<file path="config.mk">
export PLATFORM = asap7
export DESIGN_NAME = apb_master_bridge
export DESIGN_NICKNAME = d
export VERILOG_FILES = /design/src/rtl/apb_master_bridge.sv
export SDC_FILE = /design/constraint.sdc
export NUM_CORES = 1
export LEC_CHECK = 0
export CAP_MARGIN = 20
export CORE_UTILIZATION = 45
export CORNER = BC
export DETAILED_ROUTE_END_ITERATION = 10
export DONT_BUFFER_PORTS = 1
export PLACE_DENSITY = 0.74
export SLEW_MARGIN = 5
export SYNTH_ARGS = -nofsm -noshare
export SYNTH_HDL_FRONTEND = slang
export SYNTH_SLANG_ARGS = --single-unit
</file>
<file path="constraint.sdc">
# times in ps, capacitances in fF
create_clock -name PCLK -period 310 [get_ports PCLK]
set_clock_uncertainty 5 [all_clocks]
set_input_delay 62 -clock PCLK [delete_from_list [all_inputs] [get_ports PCLK]]
set_output_delay 62 -clock PCLK [all_outputs]
set_load 10 [all_outputs]
</file>
<file path="src/rtl/apb_master_bridge.sv">
`default_nettype none
// ============================================================================
// Module   : apb_master_bridge
// Brief    : valid/ready command port to APB SETUP/ACCESS master, one transfer
//            outstanding. Optional access timeout under `APB_TIMEOUT_EN.
// Revision : 1.0 - initial release
// ============================================================================
module apb_master_bridge #(
  parameter int ADDR_WIDTH     = 8,
  parameter int DATA_WIDTH     = 32,
  parameter int TIMEOUT_CYCLES = 16
) (
  input  logic                  PCLK,
  input  logic                  PRESET,
  input  logic                  cmd_valid,
  output logic                  cmd_ready,
  input  logic                  cmd_write,
  input  logic [ADDR_WIDTH-1:0] cmd_addr,
  input  logic [DATA_WIDTH-1:0] cmd_wdata,
  output logic                  rsp_valid,
  output logic [DATA_WIDTH-1:0] rsp_rdata,
  output logic                  rsp_err,
  output logic                  PSEL,
  output logic                  PENABLE,
  output logic                  PWRITE,
  output logic [ADDR_WIDTH-1:0] PADDR,
  output logic [DATA_WIDTH-1:0] PWDATA,
  input  logic                  PREADY,
  input  logic [DATA_WIDTH-1:0] PRDATA
);

  typedef enum logic [1:0] {
    S_IDLE   = 2'd0,
    S_SETUP  = 2'd1,
    S_ACCESS = 2'd2
  } state_t;

  state_t r_state;

`ifdef APB_TIMEOUT_EN
  // Abort fires on the TIMEOUT_CYCLES-th stalled ACCESS cycle.
  localparam logic [7:0] c_TIMEOUT_LAST = 8'(TIMEOUT_CYCLES - 1);
  logic [7:0] r_wait_cnt;
`else
  assign rsp_err = 1'b0;
`endif

  assign cmd_ready = (r_state == S_IDLE) && !PRESET;

  always_ff @(posedge PCLK or posedge PRESET) begin
    if (PRESET) begin
      r_state    <= S_IDLE;
      PSEL       <= 1'b0;
      PENABLE    <= 1'b0;
      PWRITE     <= 1'b0;
      PADDR      <= '0;
      PWDATA     <= '0;
      rsp_valid  <= 1'b0;
      rsp_rdata  <= '0;
`ifdef APB_TIMEOUT_EN
      rsp_err    <= 1'b0;
      r_wait_cnt <= 8'd0;
`endif
    end else begin
      rsp_valid <= 1'b0;
      case (r_state)
        S_IDLE: begin
          if (cmd_valid) begin
            PWRITE  <= cmd_write;
            PADDR   <= cmd_addr;
            PWDATA  <= cmd_write ? cmd_wdata : '0;
            PSEL    <= 1'b1;
            PENABLE <= 1'b0;
            r_state <= S_SETUP;
          end
        end
        S_SETUP: begin
          PENABLE <= 1'b1;
`ifdef APB_TIMEOUT_EN
          r_wait_cnt <= 8'd0;
`endif
          r_state <= S_ACCESS;
        end
        S_ACCESS: begin
          // PREADY wins over a timeout landing in the same cycle.
          if (PREADY) begin
            rsp_rdata <= PWRITE ? '0 : PRDATA;
`ifdef APB_TIMEOUT_EN
            rsp_err   <= 1'b0;
`endif
            rsp_valid <= 1'b1;
            PSEL      <= 1'b0;
            PENABLE   <= 1'b0;
            r_state   <= S_IDLE;
          end
`ifdef APB_TIMEOUT_EN
          else if (r_wait_cnt == c_TIMEOUT_LAST) begin
            rsp_rdata <= '0;
            rsp_err   <= 1'b1;
            rsp_valid <= 1'b1;
            PSEL      <= 1'b0;
            PENABLE   <= 1'b0;
            r_state   <= S_IDLE;
          end else begin
            r_wait_cnt <= r_wait_cnt + 8'd1;
          end
`endif
        end
        default: begin
          PSEL    <= 1'b0;
          PENABLE <= 1'b0;
          r_state <= S_IDLE;
        end
      endcase
    end
  end

endmodule
`default_nettype wire

</file>
==> flow_summary.json, run 1 <==
{
  "synth_xor_xnor_area_share": 0,
  "critical_setup_path_kind": "flop to output port",
  "synth_seq_cells": 77,
  "drc": 0,
  "worst_slew_pin_slew_ps": 107,
  "synth_largest_area_cell": "DFFASRHQNx1",
  "cts_htree_levels": 3,
  "clockRootBuffer": "BUFx4",
  "largest_net_degree_at_the_start_of_global_routing": 78,
  "ctsLongestPathBuffers": 2,
  "groute.usage.overall": 0.0770,
  "coreArea_um2": 113,
  "final_cells": 520,
  "synth.yosys.seq_area_share": 0.553,
  "diode_insertion_count_for_antenna_repair": 0,
  "totalNegativeSetupSlack_ps": 0,
  "drt.antenna.violating_nets": 0,
  "synthesis.area_um2": 52.7,
  "routed_wirelength_mm": 1.06,
  "yosys-top-cells-count": "INVx1, DFFASRHQNx1, OA21x2",
  "design.die.area_um2": 164,
  "hold_buffers": 0,
  "run_status": "finished clean",
  "ctsResizeCount": 0,
  "starting_density_of_the_core": 0.466,
  "num_io_pins": 155,
  "routedWlPerCell_um": 2.03,
  "finalWeightedCongestion": 0.551,
  "timing.reg2reg.worst_path_depth": 4,
  "timing.critical_path.fanout_max": 32,
  "syn-mean-instance-area_um2": 0.142,
  "yosys-top-cells-area": "DFFASRHQNx1, OA21x2, INVx1",
  "yosys.area_share.adder": 0,
  "cts.sink_count": 77,
  "drt_first_iter_violations": 97,
  "synth_simple_gate_area_share": 0.189,
  "initial_drt_pass_iterations": 4,
  "hold_viol": 0,
  "placed_cells": 504,
  "synth.distinct_cells": 20,
  "setup_violations": 0,
  "vdd_drop_max_v": 0.0134,
  "grt_first_pass_wirelength_mm": 1.60,
  "place.port_buffers": 0,
  "post-synth-top-count-cell": "INVx1",
  "route.detailed.vias_per_inst": 6.61,
  "area_delta_synth_final_pct": 10.8,
  "ys_async_sr_fraction": 1.00,
  "setup_slack_ps": 58.9,
  "syn-instance-count": 371,
  "worstSetupStartpointType": "flop",
  "clk_transition_reported_paths_ps": 18,
  "synth_compound_area_frac": 0.145,
  "yosysWarningCount": 1,
  "die_width_um": 12.8,
  "cp-end-kind": "output port",
  "ys_dominant_reg_cell": "DFFASRHQNx1",
  "drive_gt1_frac": 0.310,
  "drv_cap": 0,
  "worst_slew_margin_rel": 0.665,
  "min_period_ps": 251,
  "critPathArrivalTime_ps": 184,
  "required_ps": 243,
  "post-cts-setup-buffer-count": 0,
  "dominant_combinational_cell_family_by_area_after_synthesis": "simple AND/OR/NAND/NOR gates",
  "power.density_cell_area_nw_per_um2": 38400,
  "post-route-period-util": 0.810,
  "grt_overflow": 0,
  "hold_path.class": "input pin to flop",
  "dp_slack_ps": 88.2,
  "timing_max_transition_violations_final": 0,
  "min_path_cells": 2,
  "rsz0062_at_grt": "no",
  "tritoncts_clock_tree": "done",
  "dieHeight_um": 12.8,
  "leakagePower_nw": 26.1,
  "hpwlAfterDp_um": 770,
  "dr_total_vias": 3439,
  "design.final.nets": 514,
  "synth_largest_type_area_fraction": 0.553,
  "worstSkewPairLatency_ps": 46,
  "tritoncts.num_buffers": 9,
  "fmax_mhz": 3980,
  "num_rows": 39,
  "grt_pass1_vias": 3143
}
worst paths after layout:
kind,startpoint,end,slack (ps)
worst min-delay path,cmd_wdata[29],PWDATA[29],19
worst min register to register,r_state[0],r_state[1],67
max in group asynchronous,PRESET,PADDR[7],245
worst max register to register,r_state[1],rsp_rdata[12],80
min in group asynchronous,PRESET,PWDATA[1],22
worst max-delay path,r_state[1],PENABLE,59
cell usage in the layout, fill, tap and decap left out:
cell type,instances
NAND2x1,1
INVx3,2
BUFx6f,1
BUFx12,2
INVx4,2
TIEHIx1,77
OR3x1,32
NAND3x2,1
AO21x2,29
AND3x4,1
INVx2,1
BUFx4,9
OR2x2,9
BUFx3,4
AND3x1,34
TIELOx1,1
BUFx2,2
OA21x2,41
BUFx8,1
AO21x1,6
INVx1,77
DFFASRHQNx1,77
AND2x2,32
where the power goes:
part	internal [mW]	switching [mW]	total, mW
registers	0.631	0.0642	0.696
clock network	0.139	0.128	0.267
logic	0.320	0.963	1.28
worst max-delay path: stages, from the launching register on:
cell	delay (ps)
DFFASRHQNx1	63
BUFx3	38
INVx3	29
cells by family (layout without fill, tap and decap cells):
| logic type | count (synthesis) | count (layout) |
|---|---|---|
| compound gates | 76 | 76 |
| buf+inv | 106 | 101 |
| flops | 77 | 77 |
| other cells | 2 | 78 |
| simple gates | 110 | 110 |
metal layers:
layer  vias to the layer above  global-route usage  wire [µm]
M1                        1205                   -          -
M2                        1799               0.167        356
M3                         350               0.127        431
M4                          85              0.0525        192
M5                           0              0.0411         77
M6                           0                   0          0
M7                           -                   0          0
flip-flops by register name, indices dropped and copies added (netlist names):
name / count
rsp_rdata: 32
rsp_valid: 1
PSEL: 1
r_state: 2
PWDATA: 32
PADDR: 8
PWRITE: 1
per-stage QoR:
step | power [mW] | instance area, µm² | hold slack (ps) | utilization
after global routing | 2.30 | 58.4 | 15.3 | 0.516
after floorplan | 1.96 | 56.1 | 57.1 | -
after CTS | 2.26 | 58.4 | 17.8 | 0.516
final | 2.25 | 58.4 | 18.8 | 0.516
after detailed placement | 1.99 | 56.6 | 66.4 | 0.500
after global placement | 1.98 | 56.6 | 65.4 | 0.500
layout make-up:
| type | instances | area [µm²] |
|---|---|---|
| Inverter | 80 | 3.59 |
| Fill cell | 595 | 54.7 |
| Tap cell | 78 | 2.27 |
| Clock inverter | 2 | 0.160 |
| Timing Repair Buffer | 5 | 0.496 |
| Tie cell | 78 | 3.41 |
| Multi-Input combinational cell | 186 | 17.6 |
| Sequential cell | 77 | 29.2 |
| Clock buffer | 14 | 1.71 |
Power figures use the tool's default switching activity.
==> run 2, diff against run 1 <==
Clock period 310 ps to 220 ps, I/O delays scaled along.
==> run 2 against run 1 <==
Effect of this change: total power grew 42%; die area is the same; largest power group unchanged; sequential power grew 40%; cell count grew 2.3%.
==> flow_summary.json, run 2 (same netlist as run 1, synthesis figures left out) <==
{
  "drive_gt1_frac": 0.328,
  "hpwlAfterDp_um": 776,
  "timing.reg2reg.worst_path_depth": 4,
  "required_ps": 171,
  "power.density_cell_area_nw_per_um2": 53600,
  "wirelength_m2_um": 394,
  "starting_density_of_the_core": 0.466,
  "cts_htree_levels": 3,
  "cp-end-kind": "output port",
  "post-route-util": 0.528,
  "totalNegativeSetupSlack_ps": 0,
  "tritoncts_clock_tree": "done",
  "worstSkewPairLatency_ps": 45,
  "hold_path.startpoint": "cmd_write",
  "worst_slew_pin_slew_ps": 106,
  "grt_overflow": 0,
  "route.detailed.vias_per_inst": 6.59,
  "cts.sink_count": 77,
  "grt_first_pass_wirelength_mm": 1.68,
  "switching_component_of_the_power_mw": 1.63,
  "critPathArrivalTime_ps": 163,
  "m4_length_um": 182,
  "timing_max_transition_violations_final": 0,
  "timing.critical_path.fanout_max": 36,
  "setup_violations": 0,
  "place.port_buffers": 0,
  "drt_first_iter_violations": 98,
  "placed_cells": 506,
  "run_status": "finished clean",
  "highest-signal-layer": "M5",
  "cell_internal_pwr_mw": 1.57,
  "biggestRegsByFlops": "PWDATA: 32 flops, rsp_rdata: 32 flops, PADDR: 8 flops",
  "initial_drt_pass_iterations": 4,
  "clk_transition_reported_paths_ps": 17,
  "dp_slack_ps": 29.8,
  "fmax_mhz": 4730,
  "vdd_drop_max_v": 0.0198,
  "final_cells": 532,
  "tritoncts.num_buffers": 9,
  "ctsLongestPathBuffers": 2,
  "clkPwrFrac": 0.115,
  "rsz0062_at_grt": "no",
  "min_period_ps": 212,
  "hold_path.class": "input pin to flop",
  "drt.antenna.violating_nets": 0,
  "worstSetupStartpointType": "flop",
  "coreArea_um2": 113,
  "design.die.area_um2": 164,
  "routed-wl-m3_um": 452,
  "dieHeight_um": 12.8,
  "critical_path.reg2reg.endpoint": "PWDATA[14]",
  "num_rows": 39,
  "comb_power_share": 0.581,
  "routed_wirelength_mm": 1.09,
  "final_cell_mix": "DFFASRHQNx1, TIEHIx1, INVx1",
  "critical_setup_path_kind": "flop to output port",
  "leakagePower_nw": 27.2,
  "groute.usage.overall": 0.0803,
  "drv_cap": 0,
  "num_io_pins": 155,
  "setup_slack_ps": 8.47,
  "dr_total_vias": 3508,
  "worst_r2r_setup_slack_ps": 18,
  "power.share.switching": 0.509,
  "finalWeightedCongestion": 0.542,
  "drc": 0,
  "hold_viol": 0,
  "diode_insertion_count_for_antenna_repair": 0,
  "min_path_cells": 2,
  "post-route-period-util": 0.961,
  "hold-worst-slack_ps": 1.34,
  "largest_net_degree_at_the_start_of_global_routing": 78,
  "worstHoldEndpoint": "PWDATA[30]",
  "routedWlPerCell_um": 2.05,
  "die_width_um": 12.8,
  "rr_startpoint": "r_state[0]",
  "p_seq_frac": 0.304,
  "worst_slew_margin_rel": 0.669,
  "clockRootBuffer": "BUFx4",
  "design.final.nets": 527,
  "area_delta_synth_final_pct": 13.2,
  "grt_pass1_vias": 3205
}
run 2: cell count changes in the layout (fill, tap and decap cells not counted):
cell,previous run,this run
BUFx8,1,3
INVx2,1,0
BUFx10,0,1
BUFx6f,1,4
BUFx12,2,1
BUFx2,2,12
BUFx3,4,3
INVx4,2,1
run 2: how the worst max path moves through the flow:
stage,slack [ps],end,startpoint
after CTS,6,cmd_ready,r_state[1]
final,8,cmd_ready,r_state[1]
after detailed placement,30,PWDATA[26],r_state[0]
after global placement,35,PWDATA[27],r_state[0]
after global routing,2,cmd_ready,r_state[1]
after floorplan,18,cmd_ready,PRESET
run 2: metal layers:
| metal | vias up | global-route usage |
|---|---|---|
| M1 | 1230 | - |
| M2 | 1869 | 0.176 |
| M3 | 332 | 0.138 |
| M4 | 77 | 0.0564 |
| M5 | 0 | 0.0319 |
| M6 | 0 | 0 |
| M7 | - | 0 |
run 2: cell type report:
class	instances	area [µm²]
sequential	77	29.2
tie	78	3.41
tap	78	2.27
timing repair buffer	18	1.78
inverter	80	3.60
fill	586	53.5
clock buffer	15	1.82
multi-input combinational	186	17.6
run 2: metrics by stage:
step / power (mW) / cell area, µm²
after floorplan: 2.76 / 56.1
after global placement: 2.82 / 57.0
after detailed placement: 2.84 / 57.0
after CTS: 3.21 / 59.0
after global routing: 3.29 / 59.7
final: 3.20 / 59.7
run 2: timing repair:
item,4_1_cts,5_1_grt
setup endpoints to repair,1,0
hold endpoints to repair,0,10
resized for setup,1,0
setup buffers,1,0
hold buffers,0,10
run 2: power groups by stage:
stage,combinational [mW],clock (mW),sequential [mW]
floorplan,1.78,0,0.977
global placement,1.83,0,0.989
detailed placement,1.84,0,0.992
CTS,1.86,0.372,0.975
global route,1.91,0.387,0.985
finish,1.86,0.366,0.974
run 2: worst max-delay path: stages (launching register included):
cell and delay (ps):
DFFASRHQNx1 46, BUFx10 25, AND3x1 25, BUFx6f 18
==> run 3, diff against run 2 <==
Settings changed: CORE_UTILIZATION 45 to 57, PLACE_DENSITY 0.74 to 0.88.
==> run 3 against run 2 <==
Effect of this change: combinational power about the same; largest power group unchanged; total power decreased by 0.64%; via count increased by 6.5%; maximum frequency about the same; highest routed layer unchanged; critical path type unchanged; sequential cell count unchanged; the run now ends with hold timing unresolved; routed wire length increased by 4.7%; setup slack about the same; hold slack got worse by 9.0 ps; sequential share of layout area decreased by 1.9 points.
==> flow_summary.json, run 3 (same netlist as run 1, synthesis figures left out) <==
{
  "drt.antenna.violating_nets": 0,
  "groute.usage.overall": 0.0986,
  "worst_slew_margin_rel": 0.501,
  "vdd_drop_max_v": 0.0149,
  "tritoncts.num_buffers": 9,
  "clk_transition_reported_paths_ps": 28,
  "tritoncts_clock_tree": "done",
  "drt_first_iter_violations": 132,
  "routed_wirelength_mm": 1.14,
  "fillerInstances": 438,
  "design.die.area_um2": 135,
  "post-route-period-util": 0.961,
  "coreArea_um2": 90.3,
  "place.port_buffers": 0,
  "design.final.nets": 568,
  "cts.sink_count": 77,
  "final_cell_mix": "DFFASRHQNx1, TIEHIx1, INVx1",
  "worst_slew_pin_slew_ps": 160,
  "setup_violations": 0,
  "fin_area_um2": 62.1,
  "required_ps": 171,
  "num_rows": 35,
  "m4_length_um": 198,
  "starting_density_of_the_core": 0.584,
  "cts_htree_levels": 3,
  "route.detailed.vias_per_inst": 6.60,
  "area_delta_synth_final_pct": 17.7,
  "finalWeightedCongestion": 0.558,
  "hold_viol": 15,
  "place_area_um2": 56.6,
  "largest_net_degree_at_the_start_of_global_routing": 78,
  "grt_overflow": 0,
  "hpwlAfterDp_um": 751,
  "min_period_ps": 211,
  "multiInputGateArea_um2": 17.6,
  "dr_total_vias": 3736,
  "biggestRegsByFlops": "PWDATA: 32 flops, rsp_rdata: 32 flops, PADDR: 8 flops",
  "worstSkewPairLatency_ps": 46,
  "hold_path.class": "input pin to async pin",
  "leakagePower_nw": 28.6,
  "final-seq-area_um2": 29.2,
  "routed-wl-m3_um": 518,
  "fmax_mhz": 4730,
  "initial_drt_pass_iterations": 4,
  "num_io_pins": 155,
  "run_status": "finished with violations",
  "drc": 0,
  "die_width_um": 11.6,
  "timing_max_transition_violations_final": 0,
  "critical_setup_path_kind": "flop to output port",
  "timing.critical_path.fanout_max": 6,
  "clockRootBuffer": "BUFx2",
  "worstSetupStartpointType": "flop",
  "drive_gt1_frac": 0.385,
  "totalNegativeSetupSlack_ps": 0,
  "critical_path.reg2reg.endpoint": "PWDATA[21]",
  "timing.reg2reg.worst_path_depth": 5,
  "rr_startpoint": "r_state[1]",
  "hold-worst-slack_ps": -7.63,
  "grt_pass1_vias": 3326,
  "rsz0062_at_grt": "no",
  "wirelength_m2_um": 352,
  "diode_insertion_count_for_antenna_repair": 0,
  "critPathArrivalTime_ps": 162,
  "worst_r2r_setup_slack_ps": 16,
  "cp-end-kind": "output port",
  "dieHeight_um": 11.6,
  "violations": "hold timing",
  "post-cts-setup-buffer-count": 0,
  "drv_cap": 0,
  "grt_first_pass_wirelength_mm": 1.69,
  "ctsLongestPathBuffers": 2,
  "routedWlPerCell_um": 2.02,
  "power.density_cell_area_nw_per_um2": 51200
}
==> run 3: through the flow <==
stage	util	std cells	worst slack (ps)	total power [mW]
floorplan	-	447	17.7	2.76
global placement	0.626	498	29.8	2.80
detailed placement	0.626	498	26.6	2.82
CTS	0.669	543	6.89	3.16
global route	0.687	566	0.593	3.26
finish	0.687	566	8.51	3.18
==> run 3: metal layers <==
metal,track usage,up-vias,share of wire
M1,-,1313,-
M2,0.205,1923,0.31
M3,0.183,405,0.45
M4,0.0656,95,0.17
M5,0.0380,0,0.065
M6,0,0,0
M7,0,-,0
==> run 3: where the power goes <==
part	internal, mW	total [mW]	leakage [nW]	switching, mW
clock network	0.167	0.344	1.29	0.177
logic	0.477	1.86	18.5	1.38
registers	0.888	0.976	8.86	0.0881
total	1.53	3.18	28.6	1.65
==> run 3: final cells by class <==
| type | count | share of cell area |
|---|---|---|
| clock inverters | 2 | 0.00235 |
| inverters | 80 | 0.0580 |
| tie cells | 78 | 0.0550 |
| clock buffers | 14 | 0.0249 |
| flip-flops and latches | 77 | 0.470 |
| repair buffers | 59 | 0.0728 |
| multi-input cells | 186 | 0.284 |
| well taps | 70 | 0.0329 |
==> run 3: worst max path at each step <==
stage | from | cells after the start | slack, ps | to
after global routing | r_state[0] | 3 | 0.6 | cmd_ready
after CTS | r_state[0] | 3 | 7 | cmd_ready
after detailed placement | r_state[1] | 4 | 27 | PADDR[1]
final | r_state[0] | 3 | 9 | cmd_ready
after global placement | r_state[1] | 4 | 30 | PADDR[0]
after floorplan | PRESET | 2 | 18 | cmd_ready
==> run 3: timing repair <==
| item | 4_1_cts | 5_1_grt |
|---|---|---|
| endpoints found under the hold margin | 23 | 25 |
| hold buffers | 29 | 23 |
| gates resized for setup | 0 | 0 |
==> run 3: critical path, stage by stage (launching register included) <==
cell and delay, ps:
DFFASRHQNx1 55, BUFx3 22, AND3x1 21, BUFx6f 17
